[config.mk]
export PLATFORM = asap7
export DESIGN_NAME = scan_index_counter
export DESIGN_NICKNAME = d
export VERILOG_FILES = /design/src/rtl/scan_index_counter.sv
export SDC_FILE = /design/constraint.sdc
export NUM_CORES = 1
export LEC_CHECK = 0
export BUFFER_PORTS_ARGS = -buffer_cell BUFx4_ASAP7_75t_R
export CORE_MARGIN = 1
export CORE_UTILIZATION = 34
export CORNER = BC
export CTS_CLUSTER_DIAMETER = 5
export DETAILED_ROUTE_END_ITERATION = 16
export GPL_ROUTABILITY_DRIVEN = 0
export PLACE_DENSITY = 0.63
export SYNTH_ARGS = -nofsm -noshare
export SYNTH_HDL_FRONTEND = slang
export SYNTH_SLANG_ARGS = --single-unit
[constraint.sdc]
# times in ps, capacitances in fF
create_clock -name clk -period 200 [get_ports clk]
set_input_delay 40 -clock clk [delete_from_list [all_inputs] [get_ports clk]]
set_output_delay 40 -clock clk [all_outputs]
set_load 1 [all_outputs]
[src/rtl/scan_index_counter.sv]
// Coefficient-scan index counter: up/down zig-zag index per block, with stall and abort.
// Optional completed-block counter output enabled by defining SCAN_CNT_BLKCNT_EN.
module scan_index_counter #(
    parameter int MAX_COUNT = 15,
    parameter int WIDTH     = 4
`ifdef SCAN_CNT_BLKCNT_EN
    ,
    parameter int BLK_W     = 8
`endif
) (
    input  logic             clk,
    input  logic             rst,
    input  logic             start,
    input  logic             dir,
    input  logic             en,
    input  logic             clr,
    output logic [WIDTH-1:0] count,
    output logic             busy,
    output logic             last,
    output logic             done
`ifdef SCAN_CNT_BLKCNT_EN
    ,
    output logic [BLK_W-1:0] blk_cnt
`endif
);

    generate
        if (MAX_COUNT >= (1 << WIDTH) || MAX_COUNT < 0) begin : g_bad_cfg
            $error("scan_index_counter: MAX_COUNT does not fit in WIDTH");
        end
    endgenerate

    localparam logic [0:0] S_IDLE = 1'b0;
    localparam logic [0:0] S_RUN  = 1'b1;

    localparam logic [WIDTH-1:0] CMAX = WIDTH'(MAX_COUNT);

    logic [0:0]       state_q;
    logic [0:0]       state_d;
    logic             dir_q;
    logic             dir_d;
    logic [WIDTH-1:0] count_d;
    logic             done_d;
    logic [WIDTH-1:0] terminal;
    logic             at_term;

    // Reverse scans end at index 0, forward scans at the block's top index.
    assign terminal = dir_q ? '0 : CMAX;
    assign at_term  = (count == terminal);

    always_comb begin
        state_d = state_q;
        dir_d   = dir_q;
        count_d = count;
        done_d  = 1'b0;
        if (clr) begin
            state_d = S_IDLE;
            count_d = '0;
        end else begin
            case (state_q)
                S_IDLE: begin
                    if (start) begin
                        state_d = S_RUN;
                        dir_d   = dir;
                        count_d = dir ? CMAX : '0;
                    end
                end
                S_RUN: begin
                    if (en) begin
                        if (at_term) begin
                            state_d = S_IDLE;
                            done_d  = 1'b1;
                        end else if (dir_q) begin
                            count_d = count - 1'b1;
                        end else begin
                            count_d = count + 1'b1;
                        end
                    end
                end
                default: state_d = S_IDLE;
            endcase
        end
    end

    always_ff @(posedge clk or negedge rst) begin
        if (!rst) begin
            state_q <= S_IDLE;
            dir_q   <= 1'b0;
            count   <= '0;
            done    <= 1'b0;
        end else begin
            state_q <= state_d;
            dir_q   <= dir_d;
            count   <= count_d;
            done    <= done_d;
        end
    end

    assign busy = (state_q == S_RUN);
    assign last = busy & at_term;

`ifdef SCAN_CNT_BLKCNT_EN
    // Survives clr on purpose: only completed blocks are counted.
    always_ff @(posedge clk or negedge rst) begin
        if (!rst) begin
            blk_cnt <= '0;
        end else if (done_d) begin
            blk_cnt <= blk_cnt + 1'b1;
        end
    end
`endif

endmodule

Word-level counts from Yosys, hierarchy flattened
Index checks and enable logic that the tools add are counted.
Widths: inputs -> output; s select.
{"block": "word_totals", "reg_bits": 7, "input_bits": 6}
{"block": "op_classes", "addsub": 2, "n_eq_ne": 4, "reduce_logical": 2, "mux": 17, "bitwise": 3}
{"op": "$mux 4", "count": 7}
{"op": "$ne 3x3->1 const B", "count": 3}
{"op": "$mux 1", "count": 8}
{"op": "$pmux 4 s2", "count": 1}
{"op": "$reduce_and 3->1", "count": 2}
{"op": "$add 4x1->4 const B", "count": 1}
{"op": "$eq 4x4->1", "count": 1}
{"op": "$sub 4x1->4 const B", "count": 1}
{"op": "$not 1->1", "count": 2}
{"op": "$pmux 1 s2", "count": 1}
{"op": "$and 1x1->1", "count": 1}

Depth between registers and ports, before layout
Gate-level depths: netlist of the first run.
{"block": "logic_depth", "word_depth": 6, "depth_mapped": 5, "depth_no_buf": 5}

Worst setup path before layout of the first run
No wires, ideal clock.
{"block": "synth_path", "kind": "reg-to-output", "from": "register count[0]", "to": "output port last", "path_stages_with_launch": 5, "t_arrival_ps": 137.0, "setup_slack_ps": 23.0, "t_required_ps": 160.0, "cell_sequence": "DFFASRHQNx1 > INVx4 > AND5x2 > OR2x2 > AND2x2"}
{"block": "synth_between", "elab_chain_cells": 2}
{"element": "start: declaration", "line_no": "17", "source": "output logic [WIDTH-1:0] count,"}
{"element": "start signal: assignment", "line_no": "94", "source": "count <= count_d;"}
{"element": "$eq 4x4->1", "line_no": "49", "source": "assign at_term = (count == terminal);"}
{"element": "$and 1x1->1", "line_no": "100", "source": "assign last = busy & at_term;"}
{"element": "end: declaration", "line_no": "19", "source": "output logic last,"}
Every way passes these cells.

Worst setup path after layout of the first run
{"block": "layout_path", "from": "register count[1]", "to": "output port last"}
The elaborated chain is that of the path after synthesis.

==> results of run 1 <==
==> area by class of cell <==
class | count | area [um^2]
clock buffers | 4 | 0.292
well taps | 32 | 0.933
flip-flops and latches | 7 | 2.65
fillers | 126 | 8.51
multi-input cells | 34 | 4.23
inverters | 8 | 0.496
repair buffers | 25 | 2.41
tie cells | 7 | 0.306
==> per-stage QoR <==
step	instance area, um^2	instances
floorplan	7.63	56
detailed placement	10.1	104
global placement	10.1	104
finish	11.3	117
CTS	11.1	115
global route	11.3	117
==> registers in the layout, summed over array words and instances, names as in the netlist <==
name,count
count,4
done,1
busy,1
dir_q,1
==> path summary, 6_finish.rpt <==
check	from	end
setup / recovery	count[1]$_DFFE_PN0P_	last
hold / removal	rst	count[0]$_DFFE_PN0P_
setup reg to reg	dir_q$_DFFE_PN0P_	count[2]$_DFFE_PN0P_
hold reg to reg	dir_q$_DFFE_PN0P_	dir_q$_DFFE_PN0P_
max in group asynchronous	rst	done$_DFF_PN0_
min in group clk	clr	busy$_DFF_PN0_
==> power groups by stage <==
stage	Sequential, uW	Combinational (uW)	Clock [uW]
global route	58.8	107	48.2
CTS	58.2	99.2	45.7
detailed placement	61.8	82.8	0
floorplan	63.2	51.8	0
global placement	61.7	82.9	0
finish	58.2	102	45.6
==> per-layer routing <==
| metal | up-vias | GRT usage (%) | share of wire (%) |
|---|---|---|---|
| M5 | 0 | 1.29 | 1.9 |
| M1 | 240 | - | - |
| M7 | - | 0 | 0 |
| M2 | 319 | 10.4 | 41 |
| M6 | 0 | 0 | 0 |
| M3 | 25 | 9.36 | 48 |
| M4 | 8 | 2.91 | 7.8 |
==> critical path: cells and delay by family (launching register included) <==
| family | cells | cell delay, ps |
|---|---|---|
| buffers and inverters | 2 | 20 |
| AND/OR/NAND/NOR | 3 | 61 |
| flip-flops | 1 | 54 |
==> Yosys cell counts <==
library cell / instances
INVx4: 2
AND2x2: 3
TIEHIx1: 1
OA31x2: 1
AO221x1: 2
OA21x2: 2
INVx2: 4
INVx1: 2
AO32x1: 3
NAND2x1: 6
OAI21x1: 1
NOR2x1: 1
OR4x1: 2
XNOR2x2: 1
AO22x1: 1
NOR3x1: 1
FAx1: 1
OR2x2: 1
AND3x1: 2
AOI21x1: 2
AO21x1: 2
AND5x2: 2
DFFASRHQNx1: 7
==> what timing repair did <==
item	in CTS	in global routing
pin swaps	2	2
resized for setup	3	0
setup buffers	7	2
endpoints found under the setup margin	1	1
gates cloned	0	0
endpoints found under the hold margin	0	0
==> logic make-up (layout without fill, tap and decap cells) <==
family | after synthesis | in the layout | synth area share (%)
AND/OR/NAND/NOR | 18 | 18 | 28.3
AO/OA/AOI/OAI | 14 | 14 | 23.4
buffers and inverters | 8 | 37 | 6.73
flip-flops | 7 | 7 | 36.0
adder cells (fa/ha/maj) | 1 | 1 | 2.77
other | 1 | 7 | 0.594
XOR/XNOR | 1 | 1 | 2.18
==> metrics.md, run 1 <==
| Metric | Value |
|---|---|
| Hpwl dp | `117 um` |
| Antenna cell count | `0` |
| Initial Utilization | `37.1%` |
| Iteration-0 DRC Markers | `15` |
| Setup TNS Final | `-3.76 ps` |
| Combinational share of power | `49.6%` |
| Crit start category | `flop` |
| Leakage | `0.00583 uW` |
| Routed Antenna Nets | `0` |
| Synthesis-to-layout area growth | `53.7%` |
| M4 Routed Length | `12 um` |
| M2 wire length | `roughly 63 um` |
| Slowest-stage cell, CP | `DFFASRHQNx1` |
| Ys Warns | `1` |
| Slew Limit Fails | `0` |
| Vias in the first global route | `599` |
| Final setup fails | `1` |
| Switching share of power | `about 36%` |
| Number of nets in the layout | `between 90 and 100` |
| Flop2flop setup slack | `17 ps` |
| Clk pwr share | `between 20 and 25%` |
| Seq/Total Area, Yosys | `36.0%` |
| Most frequent cells in the layout | `BUFx3, BUFx4, DFFASRHQNx1, TIEHIx1, NAND2x1` |
| Cells on worst reg2reg path | `7` |
| Worst slew pin tran | `45.5 ps` |
| VDD IR max | `0.00499 V` |
| Util after Layout | `about 57%` |
| Hold_ws | `between 10 and 15 ps` |
| Switching power total | `73.7 uW` |
| Pwr Total | `206 uW` |
| Post-synthesis cell type with the largest combined area | `DFFASRHQNx1` |
| Max FO, Critical Path | `3` |
| I/O pin cnt | `13` |
| Setup CP Type | `flop to output port` |
| Mean number of vias per cell | `~5` |
| Post-synth top area share | `36.0%` |
| Residual DRC | `0` |
| Min cycle time layout | `204 ps` |
| Hold-fix buffer count after cts | `0` |
| Tot GR Track Use | `under 10%` |
| Syn Area/Cell | `approximately 0.15 um^2` |
| Die Span Y | `6.65 um` |
| RSZ-0062 raised after global routing | `true` |
| Clock skew | `1.54 ps` |
| CP peak stage delay | `54 ps` |
| Clk buf depth | `2` |
| Max-cap viol count | `0` |
| Wire length after detailed routing | `154 um` |
| Setup slack at placement | `8.11 ps` |
| Final Hold Fails | `0` |
| H-tree levels | `1` |
| Worst setup margin | `-3.76 ps` |
| Worst hold path type | `primary input to async pin` |
| Share of layout cells above drive strength 1 | `52.9%` |
| Fmax | `~5 GHz` |
| Netlist Area Pre-Place | `7.36 um^2` |
| Syn Inst Count | `50` |
| # clock sinks | `7` |
| I/O Buffers | `12` |
| Die width | `6.65 um` |
| Clock-pin slew on the worst setup and hold paths | `between 10 and 15 ps` |
| Cell Int Power | `132 uW` |
| Area contributors post-synth | `DFFASRHQNx1, AND5x2, NAND2x1` |
| Failing checks | `negative setup slack` |
| Yosys cell types | `23` |
| Wire per inst | `roughly 1.3 um` |
| Pwr/cell area | `between 15000 and 20000 nW/um^2` |
| First-pass GRT wire length | `around 270 um` |
| Largest net degree at the start of global routing | `8` |
| First-pass DRT Iterations | `2` |
| Site Rows | `16` |
| Total core area | `19.8 um^2` |
| Crit-path cells | `INVx4 -> AND5x2 -> OR2x2 -> AND2x4 -> BUFx6f` |
| Slew headroom | `between 80% and 90%` |
| Final worst-path cycle share | `102%` |
| Die ar. | `around 44 um^2` |
| Sequential Power Share | `28.2%` |
| Status | `finished, violations left` |
| Via count | `592` |
| CTS Buf Count | `3` |
| Commonest non-fill, non-tap cell in the layout | `BUFx3` |
| FF+latch count, synth | `7` |
| CTS tree | `done` |
| Crit end category | `output port` |
| Crit path DAT | `164 ps` |
| Congestion Overflow GR | `0` |
| Clk root buf | `BUFx2` |
| M3 WL post-DR | `74 um` |
| Required time of the critical path | `between 150 and 200 ps` |
| Clock Latency Late Sink | `27 ps` |
Power figures use the tool's default switching activity.
==> run 2: changes to the inputs <==
- CELL_PAD_IN_SITES_DETAIL_PLACEMENT: default -> 1
- CELL_PAD_IN_SITES_GLOBAL_PLACEMENT: default -> 1
- GPL_TIMING_DRIVEN: default -> 0
- PLACE_DENSITY: 0.63 -> 0.74
==> run 2 against run 1 <==
Compared with the run above: hold slack worse by 1.2 ps; design area down 0.77%; global-route usage up 0.46 points; combinational power about the same; clock power up 3%; setup slack worse by 4.8 ps; non-clock buffer count down 1; the run still ends with negative setup slack unresolved; critical path depth unchanged; wire length up 9.7%; core utilization down 0.44 points; largest cell class unchanged.
==> metrics.md, run 2 (synthesis gave the netlist of run 1 again) <==
| Metric | Value |
|---|---|
| CTS Buf Count | `3` |
| Crit end category | `output port` |
| Routed Antenna Nets | `0` |
| Vias in the first global route | `592` |
| Congestion Overflow GR | `0` |
| Final setup fails | `1` |
| Number of nets in the layout | `between 90 and 100` |
| Post-route cell area | `11.2 um^2` |
| M2 GRT Util | `10.9%` |
| Hpwl dp | `around 120 um` |
| Via count | `598` |
| Status | `finished, violations left` |
| First-pass GRT wire length | `283 um` |
| Clk root buf | `BUFx2` |
| Largest net degree at the start of global routing | `8` |
| Max FO, Critical Path | `4` |
| Most frequent cells in the layout | `BUFx3, BUFx4, DFFASRHQNx1, TIEHIx1, NAND2x1` |
| Cell Area, Placed | `just under 10 um^2` |
| Clock-pin slew on the worst setup and hold paths | `12 ps` |
| Fmax | `roughly 4.8 GHz` |
| Commonest non-fill, non-tap cell in the layout | `BUFx3` |
| Wire length after detailed routing | `169 um` |
| Die width | `6.65 um` |
| Cell Int Power | `132 uW` |
| Global routing M4 resource utilization | `2.62%` |
| Gr busiest metal | `M2` |
| Residual DRC | `0` |
| Worst slew pin tran | `approximately 45 ps` |
| Crit path DAT | `169 ps` |
| Die Span Y | `6.65 um` |
| Final Hold Fails | `0` |
| Antenna cell count | `0` |
| Min cycle time layout | `209 ps` |
| Largest Register | `count` |
| Site Rows | `16` |
| Share of layout cells above drive strength 1 | `52.4%` |
| Layout Cells excl Fill | `roughly 120` |
| Iteration-0 DRC Markers | `21` |
| Required time of the critical path | `160 ps` |
| Mean number of vias per cell | `5.16` |
| Switching share of power | `36.4%` |
| RSZ-0062 raised after global routing | `true` |
| Fillers | `between 150 and 200` |
| Final worst-path cycle share | `104%` |
| Switching power total | `75.5 uW` |
| Multi-input gate area | `4.23 um^2` |
| Worst hold path type | `primary input to async pin` |
| Clock Latency Late Sink | `28 ps` |
| Util after Layout | `56.6%` |
| H-tree levels | `1` |
| Leakage | `0.00566 uW` |
| Clk buf depth | `2` |
| # clock sinks | `7` |
| I/O pin cnt | `13` |
| Max-cap viol count | `0` |
| M3 WL post-DR | `~87 um` |
| Clk pwr share | `22.6%` |
| M4 Routed Length | `12 um` |
| Total core area | `19.8 um^2` |
| Setup CP Type | `flop to output port` |
| Synthesis-to-layout area growth | `52.5%` |
| Placed cell count | `100` |
| Pwr/cell area | `18500 nW/um^2` |
| Worst setup margin | `-8.54 ps` |
| Setup slack at placement | `0.734 ps` |
| VDD IR max | `0.00525 V` |
| Slew Limit Fails | `0` |
| Storage cell area | `about 2.7 um^2` |
| Tot GR Track Use | `5.33%` |
| M2 wire length | `around 61 um` |
| Clock skew | `~2 ps` |
| Slew headroom | `between 80% and 90%` |
| Grt M3 use | `10.8%` |
| Failing checks | `negative setup slack` |
| Max reg flops | `4` |
| Initial Utilization | `37.1%` |
| Wire per inst | `1.46 um` |
| Crit start category | `flop` |
| Sequential Power Share | `28.7%` |
| CTS tree | `done` |
| Combinational share of power | `a little under 50%` |
| I/O Buffers | `12` |
| Die ar. | `around 44 um^2` |
| First-pass DRT Iterations | `3` |
run 2: cell count changes in the layout (fill, tap and decap cells not counted):
| cell | before | now |
|---|---|---|
| BUFx3 | 13 | 12 |
run 2: stage by stage:
| stage | power, uW | setup TNS (ps) | hold WS, ps |
|---|---|---|---|
| 4_1_cts | 199 | -7.07 | 9.20 |
| 6_report | 207 | -8.54 | 8.82 |
| 5_1_grt | 216 | -12.8 | 6.78 |
| 3_5_place_dp | 137 | 0 | 43.4 |
| 2_1_floorplan | 115 | 0 | 23.1 |
| 3_3_place_gp | 137 | -0.792 | 43.0 |
run 2: repair_timing:
action / 4_1_cts / 5_1_grt
gates resized for setup: 3 / 0
setup endpoints to repair: 1 / 1
hold buffers: 0 / 0
hold endpoints to repair: 0 / 0
pin swaps: 2 / 1
setup buffers: 8 / 4
run 2: per-layer routing:
metal / vias to the layer above / part of all wire [%]
M1: 238 / -
M2: 328 / 36
M3: 26 / 51
M4: 6 / 7.1
M5: 0 / 4.1
M6: 0 / 0
M7: - / 0
run 2: final cells by class:
| class | instances | share of cell area (%) |
|---|---|---|
| clock buffer | 4 | 2.60 |
| inverter | 8 | 4.42 |
| multi-input combinational | 34 | 37.7 |
| sequential | 7 | 23.6 |
| tap | 32 | 8.31 |
| tie | 7 | 2.73 |
| timing repair buffer | 24 | 20.6 |
run 2: power by group through the flow:
stage,clock [uW],combinational (uW),sequential [uW]
floorplan,0,51.8,63.2
CTS,46.9,92.6,59.3
detailed placement,0,72.5,64.8
global route,50.9,105,59.9
global placement,0,72.3,64.8
finish,46.8,101,59.4
run 2: worst max-delay path: stages (launching register included):
cell,delay (ps)
DFFASRHQNx1,54
INVx2,13
AND5x2,31
OR2x2,17
AND2x4,14
BUFx6f,11
run 2: worst paths after layout:
check | startpoint | to | slack (ps) | cells past startpoint
worst max-delay path | count[2]$_DFFE_PN0P_ | last | -9 | 5
worst min register to register | dir_q$_DFFE_PN0P_ | dir_q$_DFFE_PN0P_ | 55 | 2
min in group clk | clr | busy$_DFF_PN0_ | 22 | 2
worst max register to register | count[1]$_DFFE_PN0P_ | count[2]$_DFFE_PN0P_ | 11 | 6
worst min-delay path | rst | count[0]$_DFFE_PN0P_ | 9 | 1
max in group asynchronous | rst | busy$_DFF_PN0_ | 179 | 1
